This run uses the IHP SG13G2 PDK with a modified .lib file. The gates' delay, capacitance and power values were changed, so the results differ from those of the original IHP SG13G2. The other PDK files (.lef, .gds, wire RC) are unchanged.

$ cat config.mk
export PLATFORM = ihp-sg13g2
export DESIGN_NAME = fp16_align_unpack
export DESIGN_NICKNAME = d
export VERILOG_FILES = /design/src/rtl/fp16_align_unpack.sv
export SDC_FILE = /design/constraint.sdc
export NUM_CORES = 1
export LEC_CHECK = 0
export ABC_CLOCK_PERIOD_IN_PS = 4200
export BUFFER_PORTS_ARGS = -buffer_cell sg13g2_buf_2
export CAP_MARGIN = 20
export CORE_ASPECT_RATIO = 1.4
export CORE_UTILIZATION = 40
export CTS_BUF_LIST = sg13g2_buf_8 sg13g2_buf_16
export CTS_CLUSTER_DIAMETER = 150
export DETAILED_ROUTE_END_ITERATION = 8
export LIB_FILES = /design/modified/sg13g2_stdcell_typ_1p20V_25C.lib
export PLACE_DENSITY = 0.59
export SLEW_MARGIN = 20
export SYNTH_ARGS = -nofsm -noshare
export SYNTH_HDL_FRONTEND = slang
export SYNTH_SLANG_ARGS = --single-unit
$ cat constraint.sdc
create_clock -name clk -period 4.2 [get_ports clk]
set_clock_uncertainty 0.1 [all_clocks]
set_input_delay 0.63 -clock clk [delete_from_list [all_inputs] [get_ports clk]]
set_output_delay 0.63 -clock clk [all_outputs]
set_load 0.02 [all_outputs]
$ cat src/rtl/fp16_align_unpack.sv
// FP16 add/sub front end: unpacks two operands, swaps by exponent and aligns the smaller mantissa.
// Optional macro ALIGN_BARREL_EN replaces the 1-bit-per-cycle shifter with a single-cycle barrel shift.
module fp16_align_unpack #(
  parameter int MAN_W = 11,
  parameter int EXP_W = 5
) (
  input  logic             clk,
  input  logic             rst_n,
  input  logic             in_valid,
  output logic             in_ready,
  input  logic [15:0]      op_a,
  input  logic [15:0]      op_b,
  output logic             out_valid,
  input  logic             out_ready,
  output logic [MAN_W-1:0] man_big,
  output logic [MAN_W-1:0] man_small,
  output logic             sign_big,
  output logic             sign_small,
  output logic [EXP_W-1:0] exp_base,
  output logic             eff_sub,
  output logic             special
);

  localparam int CNT_W = $clog2(MAN_W);

  typedef enum logic [1:0] {IDLE, SHIFT, DONE} state_t;
  state_t state;

  logic [EXP_W-1:0] exp_a, exp_b, exp_big, exp_sml, diff;
  logic [MAN_W-1:0] man_a, man_b, man_big_c, man_sml_c;
  logic             a_big, drop;

`ifndef ALIGN_BARREL_EN
  logic [CNT_W-1:0] cnt;
`endif

  always_comb begin
    exp_a     = op_a[MAN_W-1 +: EXP_W];
    exp_b     = op_b[MAN_W-1 +: EXP_W];
    man_a     = (exp_a == '0) ? '0 : {1'b1, op_a[MAN_W-2:0]};
    man_b     = (exp_b == '0) ? '0 : {1'b1, op_b[MAN_W-2:0]};
    a_big     = (exp_a >= exp_b);
    exp_big   = a_big ? exp_a : exp_b;
    exp_sml   = a_big ? exp_b : exp_a;
    man_big_c = a_big ? man_a : man_b;
    man_sml_c = a_big ? man_b : man_a;
    diff      = exp_big - exp_sml;
    // Zero small operand or a shift past the whole mantissa both flush to 0 with no shift cycles.
    drop      = (exp_sml == '0) || (diff >= EXP_W'(MAN_W));
  end

  always_ff @(posedge clk or negedge rst_n) begin
    if (!rst_n) begin
      state      <= IDLE;
      in_ready   <= 1'b1;
      out_valid  <= 1'b0;
      man_big    <= '0;
      man_small  <= '0;
      sign_big   <= 1'b0;
      sign_small <= 1'b0;
      exp_base   <= '0;
      eff_sub    <= 1'b0;
      special    <= 1'b0;
`ifndef ALIGN_BARREL_EN
      cnt        <= '0;
`endif
    end else begin
      case (state)
        IDLE: begin
          if (in_valid && in_ready) begin
            in_ready   <= 1'b0;
            man_big    <= man_big_c;
            sign_big   <= a_big ? op_a[15] : op_b[15];
            sign_small <= a_big ? op_b[15] : op_a[15];
            eff_sub    <= op_a[15] ^ op_b[15];
            exp_base   <= exp_big;
            special    <= (exp_a == '1) || (exp_b == '1);
`ifdef ALIGN_BARREL_EN
            man_small  <= drop ? '0 : (man_sml_c >> diff);
            state      <= DONE;
`else
            man_small  <= drop ? '0 : man_sml_c;
            cnt        <= drop ? '0 : diff[CNT_W-1:0];
            state      <= (drop || diff == '0) ? DONE : SHIFT;
`endif
          end
        end
`ifndef ALIGN_BARREL_EN
        SHIFT: begin
          man_small <= man_small >> 1;
          cnt       <= cnt - 1'b1;
          if (cnt == CNT_W'(1)) state <= DONE;
        end
`endif
        DONE: begin
          // First DONE cycle raises out_valid; results are already settled.
          if (!out_valid) begin
            out_valid <= 1'b1;
          end else if (out_ready) begin
            out_valid <= 1'b0;
            in_ready  <= 1'b1;
            state     <= IDLE;
          end
        end
        default: state <= IDLE;
      endcase
    end
  end

endmodule

$ cat ihp-sg13g2_excerpts/config.mk
# Some lines of ihp-sg13g2/config.mk
# The design's config.mk overrides what is set with ?=.
export DONT_USE_CELLS += \
sg13g2_lgcp_1 \
sg13g2_sighold \
sg13g2_slgcp_1 \
sg13g2_dfrbp_2
export IO_PLACER_V ?= Metal2
export IO_PLACER_H ?= Metal3
export CORE_MARGIN ?= 17.5
export PLACE_DENSITY ?= 0.65
export MIN_ROUTING_LAYER    ?= Metal2
export MAX_ROUTING_LAYER    ?= Metal5
$ cat ihp-sg13g2_excerpts/tech.lef
# Some lines of ihp-sg13g2/lef/sg13g2_tech.lef
LAYER Metal1
  TYPE ROUTING ;
  DIRECTION HORIZONTAL ;
  PITCH 0.42 ;
  WIDTH 0.16 ;
END Metal1
LAYER Metal2
  TYPE ROUTING ;
  DIRECTION VERTICAL ;
  PITCH 0.48 ;
  WIDTH 0.20 ;
END Metal2
LAYER Metal3
  TYPE ROUTING ;
  DIRECTION HORIZONTAL ;
  PITCH 0.42 ;
  WIDTH 0.20 ;
END Metal3
LAYER Metal4
  TYPE ROUTING ;
  DIRECTION VERTICAL ;
  PITCH 0.48 ;
  WIDTH 0.20 ;
END Metal4
LAYER Metal5
  TYPE ROUTING ;
  DIRECTION HORIZONTAL ;
  PITCH 0.42 ;
  WIDTH 0.20 ;
END Metal5
# Some lines of ihp-sg13g2/lef/sg13g2_stdcell.lef
SITE CoreSite
  CLASS CORE ;
  SIZE 0.48 BY 3.78 ;
END CoreSite
$ cat ihp-sg13g2_excerpts/setRC.tcl
# Some lines of ihp-sg13g2/setRC.tcl
# kohm/um and pF/um, for estimates until the routed wires are extracted.
set_layer_rc -layer Metal2 -resistance 2.53519E-03 -capacitance 1.69121E-04
set_layer_rc -layer Metal3 -resistance 1.54329E-03 -capacitance 1.82832E-04
set_layer_rc -layer Metal4 -resistance 6.31424E-04 -capacitance 1.66454E-04
set_layer_rc -layer Metal5 -resistance 6.84051E-04 -capacitance 8.57431E-05
set_wire_rc -signal -resistance 2.07259E-03 -capacitance 1.73072E-04
set_wire_rc -clock -resistance 2.48603E-03 -capacitance 1.44812E-04
$ cat ihp-sg13g2_excerpts/modified/cells.lib
/* modified .lib (not the original values) */
/* Excerpt of the modified library that the flow read. Cells: for some kinds of gate, the type with
   the most instances after synthesis of the first run. Some cells of the worst setup path after
   synthesis of the first run are included. Some of that path's arcs have their delay table, with
   only the index points near the path's slews and loads. Of an arc's conditions, only those that
   set its delay on the path are kept. The other tables are samples, cut to their first index
   points. Everything else is left out. */
/* /design/modified/sg13g2_stdcell_typ_1p20V_25C.lib (modified) */
library (sg13g2_stdcell_typ_1p20V_25C) {
  delay_model : table_lookup;
  capacitive_load_unit (1,pf);
  leakage_power_unit : "1pW";
  time_unit : "1ns";
  voltage_unit : "1V";
  input_threshold_pct_fall : 50;
  input_threshold_pct_rise : 50;
  nom_voltage : 1.2;
  output_threshold_pct_fall : 50;
  output_threshold_pct_rise : 50;
  slew_lower_threshold_pct_fall : 20;
  slew_lower_threshold_pct_rise : 20;
  slew_upper_threshold_pct_fall : 80;
  slew_upper_threshold_pct_rise : 80;
  power_lut_template (POWER_7x7ds1) {
    variable_1 : input_transition_time;
    variable_2 : total_output_net_capacitance;
  }
  lu_table_template (TIMING_DELAY_7x7ds1) {
    variable_1 : input_net_transition;
    variable_2 : total_output_net_capacitance;
  }
  power_lut_template (passive_POWER_7x1ds1) {
    variable_1 : input_transition_time;
  }
  cell (sg13g2_a21oi_1) {
    area : 9.072;
    cell_leakage_power : 67.5414;
    pin (Y) {
      direction : "output";
      function : "!((A1*A2)+B1)";
      max_capacitance : 0.3;
    }
    pin (A1) {
      direction : "input";
      capacitance : 0.00301392;
    }
    pin (A2) {
      direction : "input";
      capacitance : 0.00304949;
    }
    pin (B1) {
      direction : "input";
      capacitance : 0.00287829;
    }
  }
  cell (sg13g2_a221oi_1) {
    area : 14.5152;
    pin (Y) {
      direction : "output";
      function : "!((A1*A2)+(B1*B2)+C1)";
      max_capacitance : 0.3;
      timing () {
        related_pin : "B1";
        timing_sense : negative_unate;
        timing_type : combinational;
        when : "(A1 * !A2 * B2 * !C1)";
        cell_rise (TIMING_DELAY_7x7ds1) {
          index_1 ("0.0186, 0.0966");
          index_2 ("0.001, 0.0234, 0.039");
          values ( \
            "0.0658506, 0.2044, 0.299313", \
            "0.0842524, 0.224906, 0.32023" \
          );
        }
      }
    }
    pin (A1) {
      direction : "input";
      capacitance : 0.00296655;
    }
    pin (A2) {
      direction : "input";
      capacitance : 0.00300247;
    }
    pin (B1) {
      direction : "input";
      capacitance : 0.00292453;
    }
    pin (B2) {
      direction : "input";
      capacitance : 0.00302059;
    }
    pin (C1) {
      direction : "input";
      capacitance : 0.0028559;
    }
  }
  cell (sg13g2_and2_1) {
    area : 9.072;
    cell_leakage_power : 112.84;
    pin (X) {
      direction : "output";
      function : "(A*B)";
      max_capacitance : 0.3;
      timing () {
        related_pin : "A";
        timing_sense : positive_unate;
        timing_type : combinational;
        cell_rise (TIMING_DELAY_7x7ds1) {
          index_1 ("0.0186, 0.0966, 0.174");
          index_2 ("0.001, 0.0234");
          values ( \
            "0.0828719, 0.168853", \
            "0.123109, 0.210306", \
            "0.149514, 0.237744" \
          );
        }
      }
    }
    pin (A) {
      direction : "input";
      capacitance : 0.00216118;
    }
    pin (B) {
      direction : "input";
      capacitance : 0.0021557;
    }
  }
  cell (sg13g2_buf_1) {
    area : 7.2576;
    cell_leakage_power : 66.1902;
    pin (X) {
      direction : "output";
      function : "A";
      max_capacitance : 0.3;
    }
    pin (A) {
      direction : "input";
      capacitance : 0.00162964;
    }
  }
  cell (sg13g2_buf_16) {
    area : 45.36;
    pin (X) {
      direction : "output";
      function : "A";
      max_capacitance : 4.8;
      timing () {
        related_pin : "A";
        timing_sense : positive_unate;
        timing_type : combinational;
        cell_fall (TIMING_DELAY_7x7ds1) {
          index_1 ("0.0186, 0.0966");
          index_2 ("0.001, 0.3744");
          values ( \
            "0.0460797, 0.0945788", \
            "0.0731146, 0.122558" \
          );
        }
      }
    }
    pin (A) {
      direction : "input";
      capacitance : 0.0122759;
    }
  }
  cell (sg13g2_dfrbpq_1) {
    area : 48.9888;
    cell_leakage_power : 566.673;
    pin (Q) {
      direction : "output";
      function : "IQ";
      max_capacitance : 0.3;
      timing () {
        related_pin : "CLK";
        timing_sense : non_unate;
        timing_type : rising_edge;
        cell_rise (TIMING_DELAY_7x7ds1) {
          index_1 ("0.0186, 0.0966, 0.174");
          index_2 ("0.001, 0.0234, 0.039");
          values ( \
            "0.198516, 0.281376, 0.336387", \
            "0.246231, 0.329822, 0.38498", \
            "0.278831, 0.362268, 0.417412" \
          );
        }
      }
    }
    pin (CLK) {
      direction : "input";
      capacitance : 0.00276968;
      internal_power () {
        rise_power (passive_POWER_7x1ds1) {
          index_1 ("0.0186, 0.0966, 0.174");
          values ( \
            "0.0226459, 0.021854, 0.0219081" \
          );
        }
      }
    }
    pin (D) {
      direction : "input";
      capacitance : 0.00141962;
    }
    pin (RESET_B) {
      direction : "input";
      capacitance : 0.00508666;
    }
    ff (IQ,IQN) {
      clear : "RESET_B'";
      clocked_on : "CLK";
      next_state : "D";
    }
  }
  cell (sg13g2_inv_1) {
    area : 5.4432;
    cell_leakage_power : 40.322;
    pin (Y) {
      direction : "output";
      function : "!(A)";
      max_capacitance : 0.3;
      timing () {
        related_pin : "A";
        timing_sense : negative_unate;
        timing_type : combinational;
        cell_rise (TIMING_DELAY_7x7ds1) {
          index_1 ("0.0186, 0.0966, 0.174");
          index_2 ("0.001, 0.0234");
          values ( \
            "0.0277623, 0.114611", \
            "0.0537751, 0.171962", \
            "0.0667701, 0.217391" \
          );
        }
      }
    }
    pin (A) {
      direction : "input";
      capacitance : 0.00298215;
    }
  }
  cell (sg13g2_mux2_1) {
    area : 18.144;
    cell_leakage_power : 216.778;
    pin (X) {
      direction : "output";
      function : "(!S*A0)+(S*A1)";
      max_capacitance : 0.3;
      timing () {
        related_pin : "A0";
        timing_sense : positive_unate;
        timing_type : combinational;
        cell_rise (TIMING_DELAY_7x7ds1) {
          index_1 ("0.0186, 0.0966, 0.174");
          index_2 ("0.001, 0.0234, 0.039");
          values ( \
            "0.0590995, 0.111927, 0.145133", \
            "0.0856657, 0.138743, 0.172021", \
            "0.103744, 0.157489, 0.190874" \
          );
        }
      }
    }
    pin (A0) {
      direction : "input";
      capacitance : 0.00205761;
    }
    pin (A1) {
      direction : "input";
      capacitance : 0.00213461;
    }
    pin (S) {
      direction : "input";
      capacitance : 0.00373723;
    }
  }
  cell (sg13g2_nand2_1) {
    area : 7.2576;
    cell_leakage_power : 57.6844;
    pin (Y) {
      direction : "output";
      function : "!(A*B)";
      max_capacitance : 0.3;
      internal_power () {
        related_pin : "B";
        rise_power (POWER_7x7ds1) {
          index_1 ("0.0186, 0.0966, 0.174");
          index_2 ("0.001, 0.0234");
          values ( \
            "0.00239769, 0.00257904", \
            "0.00221017, 0.00241171", \
            "0.00235317, 0.00233591" \
          );
        }
      }
    }
    pin (A) {
      direction : "input";
      capacitance : 0.0023376;
    }
    pin (B) {
      direction : "input";
      capacitance : 0.00241228;
    }
  }
  cell (sg13g2_nand3_1) {
    area : 9.072;
    pin (Y) {
      direction : "output";
      function : "!(A*B*C)";
      max_capacitance : 0.3;
      timing () {
        related_pin : "A";
        timing_sense : negative_unate;
        timing_type : combinational;
        cell_rise (TIMING_DELAY_7x7ds1) {
          index_1 ("0.0186, 0.0966, 0.174");
          index_2 ("0.001, 0.0234, 0.039");
          values ( \
            "0.0263872, 0.0920688, 0.136605", \
            "0.050773, 0.136339, 0.182307", \
            "0.0628738, 0.171519, 0.222784" \
          );
        }
      }
    }
    pin (A) {
      direction : "input";
      capacitance : 0.00233261;
    }
    pin (B) {
      direction : "input";
      capacitance : 0.00243769;
    }
    pin (C) {
      direction : "input";
      capacitance : 0.00241313;
    }
  }
  cell (sg13g2_nand4_1) {
    area : 10.8864;
    pin (Y) {
      direction : "output";
      function : "!(A*B*C*D)";
      max_capacitance : 0.3;
      timing () {
        related_pin : "A";
        timing_sense : negative_unate;
        timing_type : combinational;
        cell_fall (TIMING_DELAY_7x7ds1) {
          index_1 ("0.0186, 0.0966");
          index_2 ("0.001, 0.0234");
          values ( \
            "0.0588565, 0.243296", \
            "0.0857823, 0.277586" \
          );
        }
      }
    }
    pin (A) {
      direction : "input";
      capacitance : 0.00232553;
    }
    pin (B) {
      direction : "input";
      capacitance : 0.00243838;
    }
    pin (C) {
      direction : "input";
      capacitance : 0.00245355;
    }
    pin (D) {
      direction : "input";
      capacitance : 0.00242947;
    }
  }
  cell (sg13g2_nor2_1) {
    area : 7.2576;
    cell_leakage_power : 74.6312;
    pin (Y) {
      direction : "output";
      function : "!(A+B)";
      max_capacitance : 0.3;
      timing () {
        related_pin : "A";
        timing_sense : negative_unate;
        timing_type : combinational;
        cell_rise (TIMING_DELAY_7x7ds1) {
          index_1 ("0.0186, 0.0966, 0.174");
          index_2 ("0.001, 0.0234");
          values ( \
            "0.0335583, 0.138334", \
            "0.0524885, 0.163232", \
            "0.0627744, 0.184957" \
          );
        }
      }
    }
    pin (A) {
      direction : "input";
      capacitance : 0.00264539;
    }
    pin (B) {
      direction : "input";
      capacitance : 0.00253958;
    }
  }
  cell (sg13g2_o21ai_1) {
    area : 9.072;
    cell_leakage_power : 129.173;
    pin (Y) {
      direction : "output";
      function : "!((A1+A2)*B1)";
      max_capacitance : 0.3;
      timing () {
        related_pin : "A2";
        timing_sense : negative_unate;
        timing_type : combinational;
        cell_rise (TIMING_DELAY_7x7ds1) {
          index_1 ("0.0186, 0.0966");
          index_2 ("0.001, 0.0234, 0.039");
          values ( \
            "0.0426932, 0.157946, 0.236327", \
            "0.0641651, 0.183954, 0.262593" \
          );
        }
      }
      internal_power () {
        related_pin : "B1";
        rise_power (POWER_7x7ds1) {
          index_1 ("0.0186, 0.0966");
          index_2 ("0.001, 0.0234, 0.039");
          values ( \
            "0.00255469, 0.00332939, 0.00331789", \
            "0.00232333, 0.00297335, 0.00303214" \
          );
        }
      }
    }
    pin (A1) {
      direction : "input";
      capacitance : 0.0023938;
    }
    pin (A2) {
      direction : "input";
      capacitance : 0.00237183;
    }
    pin (B1) {
      direction : "input";
      capacitance : 0.00227884;
    }
  }
  cell (sg13g2_or2_2) {
    area : 10.8864;
    cell_leakage_power : 195.018;
    pin (X) {
      direction : "output";
      function : "(A+B)";
      max_capacitance : 0.6;
    }
    pin (A) {
      direction : "input";
      capacitance : 0.00186663;
    }
    pin (B) {
      direction : "input";
      capacitance : 0.00173556;
    }
  }
  cell (sg13g2_or4_1) {
    area : 14.5152;
    pin (X) {
      direction : "output";
      function : "(A+B+C+D)";
      max_capacitance : 0.3;
      timing () {
        related_pin : "A";
        timing_sense : positive_unate;
        timing_type : combinational;
        cell_fall (TIMING_DELAY_7x7ds1) {
          index_1 ("0.0186, 0.0966");
          index_2 ("0.001, 0.0234, 0.039");
          values ( \
            "0.236633, 0.347081, 0.399231", \
            "0.269888, 0.380309, 0.433372" \
          );
        }
      }
    }
    pin (A) {
      direction : "input";
      capacitance : 0.00196677;
    }
    pin (B) {
      direction : "input";
      capacitance : 0.00189783;
    }
    pin (C) {
      direction : "input";
      capacitance : 0.00187294;
    }
    pin (D) {
      direction : "input";
      capacitance : 0.00181054;
    }
  }
  cell (sg13g2_xnor2_1) {
    area : 14.5152;
    cell_leakage_power : 165.552;
    pin (Y) {
      direction : "output";
      function : "!(A^B)";
      max_capacitance : 0.3;
    }
    pin (A) {
      direction : "input";
      capacitance : 0.00393525;
    }
    pin (B) {
      direction : "input";
      capacitance : 0.00356182;
    }
  }
  cell (sg13g2_xor2_1) {
    area : 14.5152;
    pin (X) {
      direction : "output";
      function : "(A^B)";
      max_capacitance : 0.3;
      timing () {
        related_pin : "A";
        timing_sense : positive_unate;
        timing_type : combinational;
        when : "!B";
        cell_fall (TIMING_DELAY_7x7ds1) {
          index_1 ("0.0186, 0.0966");
          index_2 ("0.001, 0.0234");
          values ( \
            "0.0920397, 0.156649", \
            "0.122411, 0.188085" \
          );
        }
      }
    }
    pin (A) {
      direction : "input";
      capacitance : 0.00402169;
    }
    pin (B) {
      direction : "input";
      capacitance : 0.00359493;
    }
  }
}
The following results are with the modified .lib, not the original.
Cells and area after synthesis of the first run, for the excerpt's cell types

Instances and area:

| library cell     | count | area of all instances (um2) |
|---|---|---|
| o21ai_1          | 64    | 580.6 |
| nand2_1          | 51    | 370.1 |
| dfrbpq_1         | 39    | 1910.6 |
| nand3_1          | 23    | 208.7 |
| mux2_1           | 16    | 290.3 |
| a21oi_1          | 16    | 145.2 |
| nor2_1           | 16    | 116.1 |
| buf_1            | 15    | 108.9 |
| nand4_1          | 11    | 119.8 |
| inv_1            | 9     | 49.0 |
| or2_2            | 8     | 87.1 |
| and2_1           | 5     | 45.4 |
| xnor2_1          | 4     | 58.1 |
| a221oi_1         | 3     | 43.5 |
| xor2_1           | 3     | 43.5 |
| buf_16           | 2     | 90.7 |
| or4_1            | 2     | 29.0 |
| other types (19) | 81    | 939.6 |
| all cells        | 368   | 5236.1 |

Slew, load and delay along the worst setup path after synthesis of the first run

Ideal clock, no wire load.

Path type: in2reg
Input arrival: 0.6300 ns

Arcs:

| library cell | pins   | edges      | input slew (ns) | fanout | output load (pF) | cell delay (ns) |
|---|---|---|---|---|---|---|
| buf_16       | A->X   | fall->fall | 0.0000          | 9      | 0.0233           | 0.0425 |
| xor2_1       | A->X   | fall->fall | 0.0144          | 4      | 0.0088           | 0.1129 |
| nand2b_2     | A_N->Y | fall->fall | 0.0735          | 5      | 0.0120           | 0.1400 |
| or4_1        | A->X   | fall->fall | 0.0530          | 1      | 0.0023           | 0.2577 |
| nand3_1      | A->Y   | fall->rise | 0.0507          | 1      | 0.0025           | 0.0414 |
| nand3_1      | C->Y   | rise->fall | 0.0326          | 1      | 0.0026           | 0.0734 |
| buf_4        | A->X   | fall->fall | 0.0554          | 6      | 0.0169           | 0.0665 |
| a221oi_1     | B1->Y  | fall->rise | 0.0212          | 7      | 0.0202           | 0.1853 |
| buf_8        | A->X   | rise->rise | 0.2188          | 10     | 0.0238           | 0.1007 |
| nand4_1      | A->Y   | rise->fall | 0.0253          | 1      | 0.0022           | 0.0714 |
| o21ai_1      | A2->Y  | fall->rise | 0.0671          | 1      | 0.0014           | 0.0582 |

Arrival time: 1.7801 ns
Data required time: 3.9437 ns
Path slack: 2.1636 ns

The following results are with the modified .lib, not the original.
==> impl_metrics.env, run 1 <==
export IMPL_via_count=2933
export IMPL_initial_utilization_pct=41.2
export IMPL_vias_per_cell=6.43
export IMPL_drt_total_wl_um=11900
export IMPL_drtIter0Drc=197
export IMPL_htreeDepth=3
export IMPL_place_port_buffers=68
export IMPL_whs_path_depth=2
export IMPL_crit_path_max_incr_delay_ns=0.27
export IMPL_finalCritPeriodShare_pct=53.2
export IMPL_ys_seq_elements=39
export IMPL_synthesis_instances=368
export IMPL_drt_pass1_iterations=4
export IMPL_final_cell_mix="sg13g2_buf_2 (68), sg13g2_o21ai_1 (64), sg13g2_nand2_1 (51)"
export IMPL_postCtsResizedCells=0
export IMPL_synthFlopType="sg13g2_dfrbpq_1"
export IMPL_setup_violations_final=0
export IMPL_critical_path_peak_fanout=8
export IMPL_power_density_mw_per_mm2=429
export IMPL_cp_startpoint="op_a[14]"
export IMPL_endpoint_arrival_time_on_the_critical_path_ns=2.10
export IMPL_cts_hold_buffers_added=0
export IMPL_worst_path_buf_inv=2
export IMPL_final_common_cell="sg13g2_buf_2"
export IMPL_final_setup_tns_ns=0
export IMPL_timing_critical_path_max_delay_family="simple AND/OR/NAND/NOR gates"
export IMPL_timing_critical_path_from_type="primary input"
export IMPL_areaGrowthSynthToFinish_pct=13.8
export IMPL_worst_r2r_endpoint="exp_base[2]"
export IMPL_design_die_area_mm2=0.0224
export IMPL_clkTransAtPathRegs_ns=0.02
export IMPL_grt_antenna_before_repair=0
export IMPL_timing_critical_path_mode_cell="sg13g2_nand3_1"
export IMPL_rsz0062_at_grt="false"
export IMPL_numClockSinks=39
export IMPL_worstRegToRegCells=10
export IMPL_drt_wirelength_per_cell_um=26.0
export IMPL_num_cts_buffers=9
export IMPL_layout_min_cycle_time_ns=2.24
export IMPL_place_gp_congestion=0.502
export IMPL_postLayoutCellArea_mm2=0.00596
export IMPL_number_of_placement_rows=35
export IMPL_r2r_start="in_ready"
export IMPL_yosys_cell_types_count=36
export IMPL_design_final_nets=493
export IMPL_static_leakage_power_nw=344
export IMPL_tightestPinTransition_ns=0.228
export IMPL_post_route_cells_drive_above_1_share_pct=20.0
export IMPL_cell_by_cell_trace_of_the_critical_path="buf_2, xor2_1, nand2b_2, or4_1, nand3_1, nand3_1, and2_1, nor4_2, buf_1, o21ai_1"
export IMPL_relative_slew_slack_pct=90.9
export IMPL_report_final_slew_viol_count=0
export IMPL_max_clock_path_buffers=2
export IMPL_chipWidth_um=132
export IMPL_worst_setup_path_end_kind="flip-flop"
export IMPL_die_height_um=170
export IMPL_first_global_vias=2846
export IMPL_ant_nets=0
export IMPL_data_required_time_of_the_worst_path_ns=4.06
export IMPL_cts_tree="done"
export IMPL_run_status="completed"
export IMPL_hold_path_class="reg2reg"
export IMPL_pin_count_of_the_biggest_net_entering_global_routing=9
export IMPL_i_o_pins=69
export IMPL_yosys_warnings=1
export IMPL_max_cap_viol_count=0
export IMPL_grtUsageTotal_pct=7.41
export IMPL_synthesis_nets=404
export IMPL_postCtsSetupBuffers=0
export IMPL_first_pass_grt_wire_length_um=18500
export IMPL_timing_setup_critical_path_class="in2reg"
export IMPL_floorplan_tapcells=0
export IMPL_max_fanout_violation_count=0
export IMPL_whs_endpoint="man_big[2]"
export IMPL_post_synthesis_cell_area_mm2=0.00524
export IMPL_core_area_mm2=0.0127
export IMPL_insertion_delay_ns=0.11
export IMPL_post_dp_cell_area_mm2=0.00574
export IMPL_grt_remaining_overflow=0
export IMPL_n_antenna_cell=0
export IMPL_finalHoldViolations=0
export IMPL_timing_critical_path_slowest_stage_cell="sg13g2_or4_1"
export IMPL_setup_reg_to_reg_worst_slack_ns=2.79
export IMPL_synth_yosys_seq_area_share_pct=36.5
export IMPL_cts_root_buffer_cell="sg13g2_buf_8"
export IMPL_drcViolationCount=0
export IMPL_fmax_mhz=447
export IMPL_vdd_ir_drop_worst_mv=2.51
export IMPL_min_from="man_big[2]"
export IMPL_avgSynthCellArea_um2=14.2
export IMPL_detailed_place_hpwl_um=9730
==> cell usage after synthesis, types with 3 or more instances <==
cell type | number | share of area, %
sg13g2_nand2_1 | 51 | 7.1
sg13g2_nor3_1 | 6 | 1.0
sg13g2_nand3_1 | 23 | 4.0
sg13g2_mux2_1 | 16 | 5.5
sg13g2_a21oi_1 | 16 | 2.8
sg13g2_nand3b_1 | 3 | 0.73
sg13g2_nor4_1 | 7 | 1.5
sg13g2_nand2b_1 | 22 | 3.8
sg13g2_a21o_1 | 3 | 0.73
sg13g2_and2_1 | 5 | 0.87
sg13g2_nor2_1 | 16 | 2.2
sg13g2_o21ai_1 | 64 | 11
sg13g2_nor2b_1 | 7 | 1.2
sg13g2_buf_8 | 4 | 1.8
sg13g2_a221oi_1 | 3 | 0.83
sg13g2_dfrbpq_1 | 39 | 36
sg13g2_and4_1 | 3 | 0.83
sg13g2_or2_2 | 8 | 1.7
sg13g2_xor2_1 | 3 | 0.83
sg13g2_buf_1 | 15 | 2.1
sg13g2_nand4_1 | 11 | 2.3
sg13g2_inv_1 | 9 | 0.94
sg13g2_a22oi_1 | 6 | 1.2
sg13g2_buf_4 | 6 | 1.7
sg13g2_or2_1 | 4 | 0.69
sg13g2_xnor2_1 | 4 | 1.1
==> sequential cells by signal (all words and copies together), names as in the netlist, 2 cells and up <==
| name | cells |
|---|---|
| state | 2 |
| man_big | 11 |
| cnt | 4 |
| man_small | 11 |
| exp_base | 5 |
==> worst min-delay path, stage by stage (launching register included) <==
cell and delay, ns:
sg13g2_dfrbpq_1 0.21, sg13g2_nand2_1 0.03, sg13g2_o21ai_1 0.03
==> per-stage QoR <==
stage	hold WS (ns)	setup WS, ns	utilization [%]	power, mW	instances
5_1_grt	0.239	1.83	46.9	2.66	456
3_3_place_gp	0.208	1.87	45.2	2.24	446
2_1_floorplan	0.212	2.16	-	2.02	368
3_5_place_dp	0.212	1.86	45.2	2.25	446
6_report	0.216	1.96	46.9	2.55	456
4_1_cts	0.220	1.98	46.9	2.57	456
==> logic make-up after synthesis <==
| kind of cell | after synthesis | synth area share [%] |
|---|---|---|
| simple gates | 177 | 31.0 |
| compound gates | 92 | 16.7 |
| xor+xnor | 7 | 1.94 |
| buf+inv | 37 | 8.39 |
| flops | 39 | 36.5 |
| mux | 16 | 5.54 |
==> how the worst max path moves through the flow <==
stage	endpoint	slack, ns	cells past startpoint
2_1_floorplan	man_small[2]	2.16	11
3_5_place_dp	man_small[3]	1.86	11
3_3_place_gp	man_small[6]	1.87	11
5_1_grt	man_small[1]	1.83	12
6_report	man_small[7]	1.96	10
4_1_cts	man_small[3]	1.98	10
==> final cells by class <==
type | instances | area, µm²
clock buffer | 9 | 212
timing repair buffer | 106 | 893
multi-input combinational | 292 | 2890
inverter | 9 | 49.0
fill | 812 | 6740
clock inverter | 1 | 5.44
sequential | 39 | 1910
==> routing by layer <==
metal	GRT usage, %	up-vias	routed length (µm)
Metal1	-	1501	-
Metal3	10.0	90	4660
Metal4	0.0639	0	600
Metal2	21.1	1342	6590
Metal5	0	-	0
==> power breakdown <==
part	switching [mW]	internal (mW)
Sequential	0.0580	1.50
Clock	0.0948	0.224
Combinational	0.310	0.369
Power figures use the tool's default switching activity.
==> run 2: changes to the inputs <==
--- a/config.mk
+++ b/config.mk
@@ -5,7 +5,7 @@
 export SDC_FILE = /design/constraint.sdc
 export NUM_CORES = 1
 export LEC_CHECK = 0
-export ABC_CLOCK_PERIOD_IN_PS = 4200
+export ABC_CLOCK_PERIOD_IN_PS = 2300
 export BUFFER_PORTS_ARGS = -buffer_cell sg13g2_buf_2
 export CAP_MARGIN = 20
 export CORE_ASPECT_RATIO = 1.4
==> constraint.sdc (replaced) <==
create_clock -name clk -period 2.3 [get_ports clk]
set_clock_uncertainty 0.1 [all_clocks]
set_input_delay 0.345 -clock clk [delete_from_list [all_inputs] [get_ports clk]]
set_output_delay 0.345 -clock clk [all_outputs]
set_load 0.02 [all_outputs]
The following results are with the modified .lib, not the original.
==> run 2 against run 1 <==
Compared with the run above: cell count up 0.22%; critical path type unchanged; register-to-register slack worse by 1.8 ns; critical endpoint unchanged; final area up 0.12%; largest cell class unchanged; combinational power up 82%; global-route usage down 0.10 points; hold slack worse by 0.0011 ns; sequential power up 83%; via count down 1.1%; first-iteration DRC count down 24%; clock power up 81%.
==> impl_metrics.env, run 2 (synthesized netlist as in run 1, its figures left out) <==
export IMPL_n_antenna_cell=0
export IMPL_chipWidth_um=132
export IMPL_finalHoldViolations=0
export IMPL_global_route_usage_metal4_pct=0
export IMPL_layout_min_cycle_time_ns=2.01
export IMPL_cts_root_buffer_cell="sg13g2_buf_8"
export IMPL_initial_utilization_pct=41.2
export IMPL_postCtsSetupBuffers=0
export IMPL_cts_tree="done"
export IMPL_vdd_ir_drop_worst_mv=8.09
export IMPL_final_setup_tns_ns=0
export IMPL_max_fanout_violation_count=0
export IMPL_design_die_area_mm2=0.0224
export IMPL_grt_remaining_overflow=0
export IMPL_die_height_um=170
export IMPL_drcViolationCount=0
export IMPL_num_cts_buffers=9
export IMPL_hold_path_class="reg2reg"
export IMPL_worst_setup_path_end_kind="flip-flop"
export IMPL_post_route_cells_drive_above_1_share_pct=19.9
export IMPL_areaGrowthSynthToFinish_pct=13.9
export IMPL_timing_critical_path_from_type="primary input"
export IMPL_drtIter0Drc=150
export IMPL_final_common_cell="sg13g2_buf_2"
export IMPL_first_pass_grt_wire_length_um=18400
export IMPL_layout_top_registers="man_big (11), man_small (11), exp_base (5)"
export IMPL_drt_pass1_iterations=4
export IMPL_insertion_delay_ns=0.11
export IMPL_i_o_pins=69
export IMPL_report_final_slew_viol_count=0
export IMPL_grtUsageTotal_pct=7.31
export IMPL_postLayoutCellArea_mm2=0.00596
export IMPL_postCtsResizedCells=0
export IMPL_grt_busiest_layer="Metal2"
export IMPL_critical_path_peak_fanout=8
export IMPL_detailed_place_hpwl_um=9470
export IMPL_numClockSinks=39
export IMPL_timing_critical_path_max_delay_family="simple AND/OR/NAND/NOR gates"
export IMPL_rsz0062_at_grt="false"
export IMPL_final_worst_path_setup_slack_ns=0.291
export IMPL_timing_critical_path_slowest_stage_cell="sg13g2_a221oi_1"
export IMPL_drt_total_wl_um=11600
export IMPL_timing_setup_critical_path_class="in2reg"
export IMPL_fmax_mhz=498
export IMPL_endpoint_arrival_time_on_the_critical_path_ns=1.85
export IMPL_floorplan_tapcells=0
export IMPL_design_power_total_mw=4.65
export IMPL_crit_path_max_incr_delay_ns=0.29
export IMPL_setup_violations_final=0
export IMPL_place_gp_congestion=0.505
export IMPL_number_of_placement_rows=35
export IMPL_max_cap_viol_count=0
export IMPL_static_leakage_power_nw=345
export IMPL_clkTransAtPathRegs_ns=0.02
export IMPL_final_cell_mix="sg13g2_buf_2 (68), sg13g2_o21ai_1 (64), sg13g2_nand2_1 (51)"
export IMPL_metal2Wirelength_um=6390
export IMPL_grt_antenna_before_repair=0
export IMPL_first_global_vias=2857
export IMPL_grt_use_metal3_pct=9.66
export IMPL_max_clock_path_buffers=2
export IMPL_finalCritPeriodShare_pct=87.3
export IMPL_post_dp_cell_area_mm2=0.00575
export IMPL_core_area_mm2=0.0127
export IMPL_vias_per_cell=6.35
export IMPL_tightestPinTransition_ns=0.291
export IMPL_drt_wirelength_per_cell_um=25.3
export IMPL_data_required_time_of_the_worst_path_ns=2.14
export IMPL_design_final_nets=494
export IMPL_cts_hold_buffers_added=0
export IMPL_htreeDepth=3
export IMPL_relative_slew_slack_pct=88.4
export IMPL_place_ws_ns=0.223
export IMPL_worst_path_buf_inv=3
export IMPL_ant_nets=0
export IMPL_pin_count_of_the_biggest_net_entering_global_routing=9
export IMPL_run_status="completed"
export IMPL_via_count=2902
export IMPL_power_density_mw_per_mm2=780
export IMPL_cell_by_cell_trace_of_the_critical_path="buf_2, inv_1, a221oi_1, or4_1, nand3_1, nand3_1, a221oi_1, buf_1, nand4_1, o21ai_1"
export IMPL_place_port_buffers=68
export IMPL_metal4RoutedLength_um=591
export IMPL_grt_use_metal2_pct=21.2
export IMPL_routed_wl_metal3_um=4590
==> run 2: changes by cell type in the layout (fill, tap and decap cells not counted) <==
cell,before,now
sg13g2_buf_1,38,39
==> run 2: worst register-to-register path, stage delays in order, from the launching register on <==
cell and delay (ns):
sg13g2_dfrbpq_1 0.30, sg13g2_inv_1 0.12, sg13g2_a21oi_1 0.13, sg13g2_buf_1 0.12
sg13g2_inv_1 0.11, sg13g2_a21oi_1 0.08, sg13g2_nand4_1 0.11, sg13g2_o21ai_1 0.08
==> run 2: final timing paths <==
check                      cells after the start  slack [ns]       start           end
hold / removal                                 2        0.21  man_big[6]    man_big[6]
hold reg to reg                                2        0.21  man_big[6]    man_big[6]
min in group asynchronous                      1        0.37       rst_n     out_valid
max in group asynchronous                      4        1.21       rst_n       eff_sub
setup / recovery                              10        0.29    op_b[13]  man_small[7]
setup reg to reg                               7        0.98    state[0]        cnt[0]
==> run 2: layout make-up <==
class | instances | area (µm²)
clock inverter | 1 | 5.44
sequential | 39 | 1910
timing repair buffer | 107 | 900
inverter | 9 | 49.0
multi-input combinational | 292 | 2890
clock buffer | 9 | 212
fill | 811 | 6740
==> run 2: metal layers <==
metal   vias up  part of all wire, %
Metal5        -                    0
Metal4        0                  5.1
Metal3       91                   40
Metal2     1310                   55
Metal1     1501                    -
==> run 2: where the power goes <==
| part | switching [mW] | total, mW | internal [mW] |
|---|---|---|---|
| sequential | 0.105 | 2.84 | 2.73 |
| clock | 0.169 | 0.578 | 0.409 |
| combinational | 0.563 | 1.24 | 0.673 |
| total | 0.837 | 4.65 | 3.81 |
==> run 2: stage by stage <==
step | cells | util (%) | hold WS [ns]
floorplan | 368 | - | 0.212
global placement | 447 | 45.2 | 0.210
detailed placement | 447 | 45.2 | 0.213
CTS | 457 | 47.0 | 0.220
global route | 457 | 47.0 | 0.238
finish | 457 | 47.0 | 0.214
==> run 3: changes to the inputs <==
--- a/config.mk
+++ b/config.mk
@@ -5,16 +5,16 @@
 export SDC_FILE = /design/constraint.sdc
 export NUM_CORES = 1
 export LEC_CHECK = 0
+export ABC_AREA = 1
 export ABC_CLOCK_PERIOD_IN_PS = 2300
 export BUFFER_PORTS_ARGS = -buffer_cell sg13g2_buf_2
 export CAP_MARGIN = 20
 export CORE_ASPECT_RATIO = 1.4
 export CORE_UTILIZATION = 40
 export CTS_BUF_LIST = sg13g2_buf_8 sg13g2_buf_16
-export CTS_CLUSTER_DIAMETER = 150
 export DETAILED_ROUTE_END_ITERATION = 8
 export LIB_FILES = /design/modified/sg13g2_stdcell_typ_1p20V_25C.lib
-export PLACE_DENSITY = 0.59
+export PLACE_DENSITY = 0.6
 export SLEW_MARGIN = 20
 export SYNTH_ARGS = -nofsm -noshare
 export SYNTH_HDL_FRONTEND = slang
The following results are with the modified .lib, not the original.
==> run 3 against run 2 <==
Compared with the run above: utilization is 1.9 points higher; critical path depth is 8 higher; first-iteration DRC count is 9.3% lower; sequential power is 1% higher; hold slack better by 0.0042 ns; fmax is 7.9% higher; sequential cell count stayed put; via count is 11% lower; routed wire length is 12% lower; register-to-register slack worse by 0.03 ns; clock power hardly changed; critical endpoint is now man_small[6].
==> impl_metrics.env, run 3 <==
export IMPL_run_status="completed"
export IMPL_cts_tree="done"
export IMPL_hold_path_class="reg2reg"
export IMPL_report_final_slew_viol_count=0
export IMPL_grt_remaining_overflow=0
export IMPL_static_leakage_power_nw=294
export IMPL_areaGrowthSynthToFinish_pct=18.3
export IMPL_yosys_warnings=1
export IMPL_data_required_time_of_the_worst_path_ns=2.16
export IMPL_power_switching_share_pct=19.1
export IMPL_design_final_nets=488
export IMPL_worst_r2r_endpoint="man_small[2]"
export IMPL_layout_min_cycle_time_ns=1.86
export IMPL_drcViolationCount=0
export IMPL_crit_path_max_incr_delay_ns=0.15
export IMPL_cts_root_buffer_cell="sg13g2_buf_8"
export IMPL_place_ws_ns=0.315
export IMPL_routed_wl_metal3_um=4180
export IMPL_power_density_mw_per_mm2=874
export IMPL_metal2Wirelength_um=5730
export IMPL_intPower_mw=3.93
export IMPL_vias_per_cell=5.74
export IMPL_insertion_delay_ns=0.11
export IMPL_fmax_mhz=537
export IMPL_clkTransAtPathRegs_ns=0.02
export IMPL_synth_common_cells="sg13g2_nand2_1 (63), sg13g2_a21oi_1 (48), sg13g2_nor2_1 (48), sg13g2_dfrbpq_1 (39), sg13g2_inv_1 (37)"
export IMPL_avgSynthCellArea_um2=13.0
export IMPL_worst_setup_path_end_kind="flip-flop"
export IMPL_first_global_vias=2613
export IMPL_timing_critical_path_slowest_stage_cell="sg13g2_xnor2_1"
export IMPL_synthDominantAreaCellType="sg13g2_dfrbpq_1"
export IMPL_critical_path_peak_fanout=8
export IMPL_first_pass_grt_wire_length_um=16300
export IMPL_timing_critical_path_from_type="primary input"
export IMPL_final_setup_tns_ns=0
export IMPL_num_cts_buffers=9
export IMPL_timing_setup_critical_path_class="in2reg"
export IMPL_netSwitchingPower_uw=928
export IMPL_endpoint_arrival_time_on_the_critical_path_ns=1.73
export IMPL_cts_hold_buffers_added=0
export IMPL_metal4RoutedLength_um=322
export IMPL_postCtsResizedCells=0
export IMPL_synthesis_nets=399
export IMPL_detailed_place_hpwl_um=8460
export IMPL_synth_largest_type_area_fraction_pct=40.6
export IMPL_cp_startpoint="op_a[12]"
export IMPL_post_route_cells_drive_above_1_share_pct=24.4
export IMPL_endpoint="man_small[6]"
export IMPL_drt_wirelength_per_cell_um=22.7
export IMPL_pwr_share_seq_pct=59.4
export IMPL_i_o_pins=69
export IMPL_pin_count_of_the_biggest_net_entering_global_routing=9
export IMPL_chipWidth_um=127
export IMPL_netlist_top_cells_area="sg13g2_dfrbpq_1 (41%), sg13g2_nand2_1 (9.7%), sg13g2_a21oi_1 (9.3%)"
export IMPL_floorplan_tapcells=0
export IMPL_yosysMostFrequentCell="sg13g2_nand2_1"
export IMPL_final_cell_mix="sg13g2_buf_2 (69), sg13g2_nand2_1 (63), sg13g2_nor2_1 (48), sg13g2_a21oi_1 (48), sg13g2_dfrbpq_1 (39)"
export IMPL_cell_by_cell_trace_of_the_critical_path="buf_2, xnor2_1, inv_2, o21ai_1, a21oi_2, buf_1, inv_4, nor2_1, a21oi_1, nor2_2, inv_2, a21oi_1, a21oi_2, o21ai_1, nor2b_2, buf_2, a21oi_2, nor2b_2"
export IMPL_max_fanout_violation_count=0
export IMPL_max_clock_path_buffers=2
export IMPL_synthFlopType="sg13g2_dfrbpq_1"
export IMPL_synth_yosys_seq_area_share_pct=40.6
export IMPL_synthesis_instances=363
export IMPL_setup_violations_final=0
export IMPL_tightestPinTransition_ns=0.236
export IMPL_finalHoldViolations=0
export IMPL_r2r_start="state[0]"
export IMPL_core_area_mm2=0.0114
export IMPL_p_comb_share_pct=28.8
export IMPL_ys_seq_elements=39
export IMPL_final_common_cell="sg13g2_buf_2"
export IMPL_setup_reg_to_reg_worst_slack_ns=0.95
export IMPL_numClockSinks=39
export IMPL_worstRegToRegCells=7
export IMPL_relative_slew_slack_pct=90.6
export IMPL_layout_top_registers="man_big (11), man_small (11), exp_base (5)"
export IMPL_drtIter0Drc=136
export IMPL_place_port_buffers=68
export IMPL_via_count=2589
export IMPL_htreeDepth=3
export IMPL_drt_pass1_iterations=4
export IMPL_max_cap_viol_count=0
export IMPL_finalCritPeriodShare_pct=81.0
export IMPL_design_die_area_mm2=0.0207
export IMPL_ant_nets=0
export IMPL_postCtsSetupBuffers=0
export IMPL_post_synthesis_cell_area_mm2=0.00470
export IMPL_final_worst_path_setup_slack_ns=0.438
export IMPL_grt_antenna_before_repair=0
export IMPL_die_height_um=163
export IMPL_n_antenna_cell=0
export IMPL_rsz0062_at_grt="false"
export IMPL_place_gp_congestion=0.512
export IMPL_drt_total_wl_um=10200
export IMPL_yosys_cell_types_count=24
export IMPL_initial_utilization_pct=41.3
export IMPL_timing_critical_path_mode_cell="sg13g2_a21oi_2"
export IMPL_vdd_ir_drop_worst_mv=6.42
export IMPL_number_of_placement_rows=33
export IMPL_clock_network_power_share_pct=11.9
export IMPL_grtUsageTotal_pct=7.14
## run 3: worst min path at each step
| stage | from | end | cells past startpoint |
|---|---|---|---|
| 6_report | man_big[8] | man_big[8] | 2 |
| 5_1_grt | man_big[8] | man_big[8] | 2 |
| 4_1_cts | man_big[8] | man_big[8] | 2 |
| 3_5_place_dp | man_big[8] | man_big[8] | 2 |
| 3_3_place_gp | eff_sub | eff_sub | 2 |
| 2_1_floorplan | cnt[3] | cnt[3] | 2 |
## run 3: cell families (layout without fill, tap and decap cells)
| family | count (synthesis) | count (layout) | synth area share (%) |
|---|---|---|---|
| flip-flops | 39 | 39 | 40.6 |
| AND/OR/NAND/NOR | 159 | 159 | 27.6 |
| AO/OA/AOI/OAI | 104 | 104 | 22.1 |
| XOR/XNOR | 4 | 4 | 1.24 |
| buffers and inverters | 57 | 145 | 8.49 |
## run 3: power groups by stage
stage               Clock, mW  Combinational, mW  Sequential [mW]
floorplan                   0              0.840             3.03
global placement            0               1.41             2.90
detailed placement          0               1.41             2.90
CTS                     0.585               1.42             2.89
global route            0.614               1.55             2.92
finish                  0.576               1.40             2.88
## run 3: cell type report
class	instances	area (µm²)
multi-input cells	267	2390
flip-flops and latches	39	1910
clock inverters	1	5.44
fillers	743	5820
repair buffers	94	807
clock buffers	9	212
inverters	41	234
## run 3: critical path: cells and delay by family
family          cells  cell delay (ns)
compound gates      7             0.47
xor+xnor            1             0.15
buf+inv             6             0.53
simple gates        4             0.24
## run 3: through the flow
stage	area (µm²)	cells	power [mW]	utilization, %	hold WS [ns]
3_5_place_dp	5340	441	4.31	47.0	0.217
4_1_cts	5560	451	4.89	48.9	0.225
5_1_grt	5560	451	5.08	48.9	0.244
2_1_floorplan	4700	363	3.87	-	0.223
3_3_place_gp	5340	441	4.31	47.0	0.214
6_report	5560	451	4.86	48.9	0.219
## run 3: routing by layer
| metal | GRT usage (%) | up-vias | share of wire (%) |
|---|---|---|---|
| Metal1 | - | 1386 | - |
| Metal4 | 0.229 | 0 | 3.1 |
| Metal5 | 0 | - | 0 |
| Metal3 | 9.99 | 52 | 41 |
| Metal2 | 19.5 | 1151 | 56 |
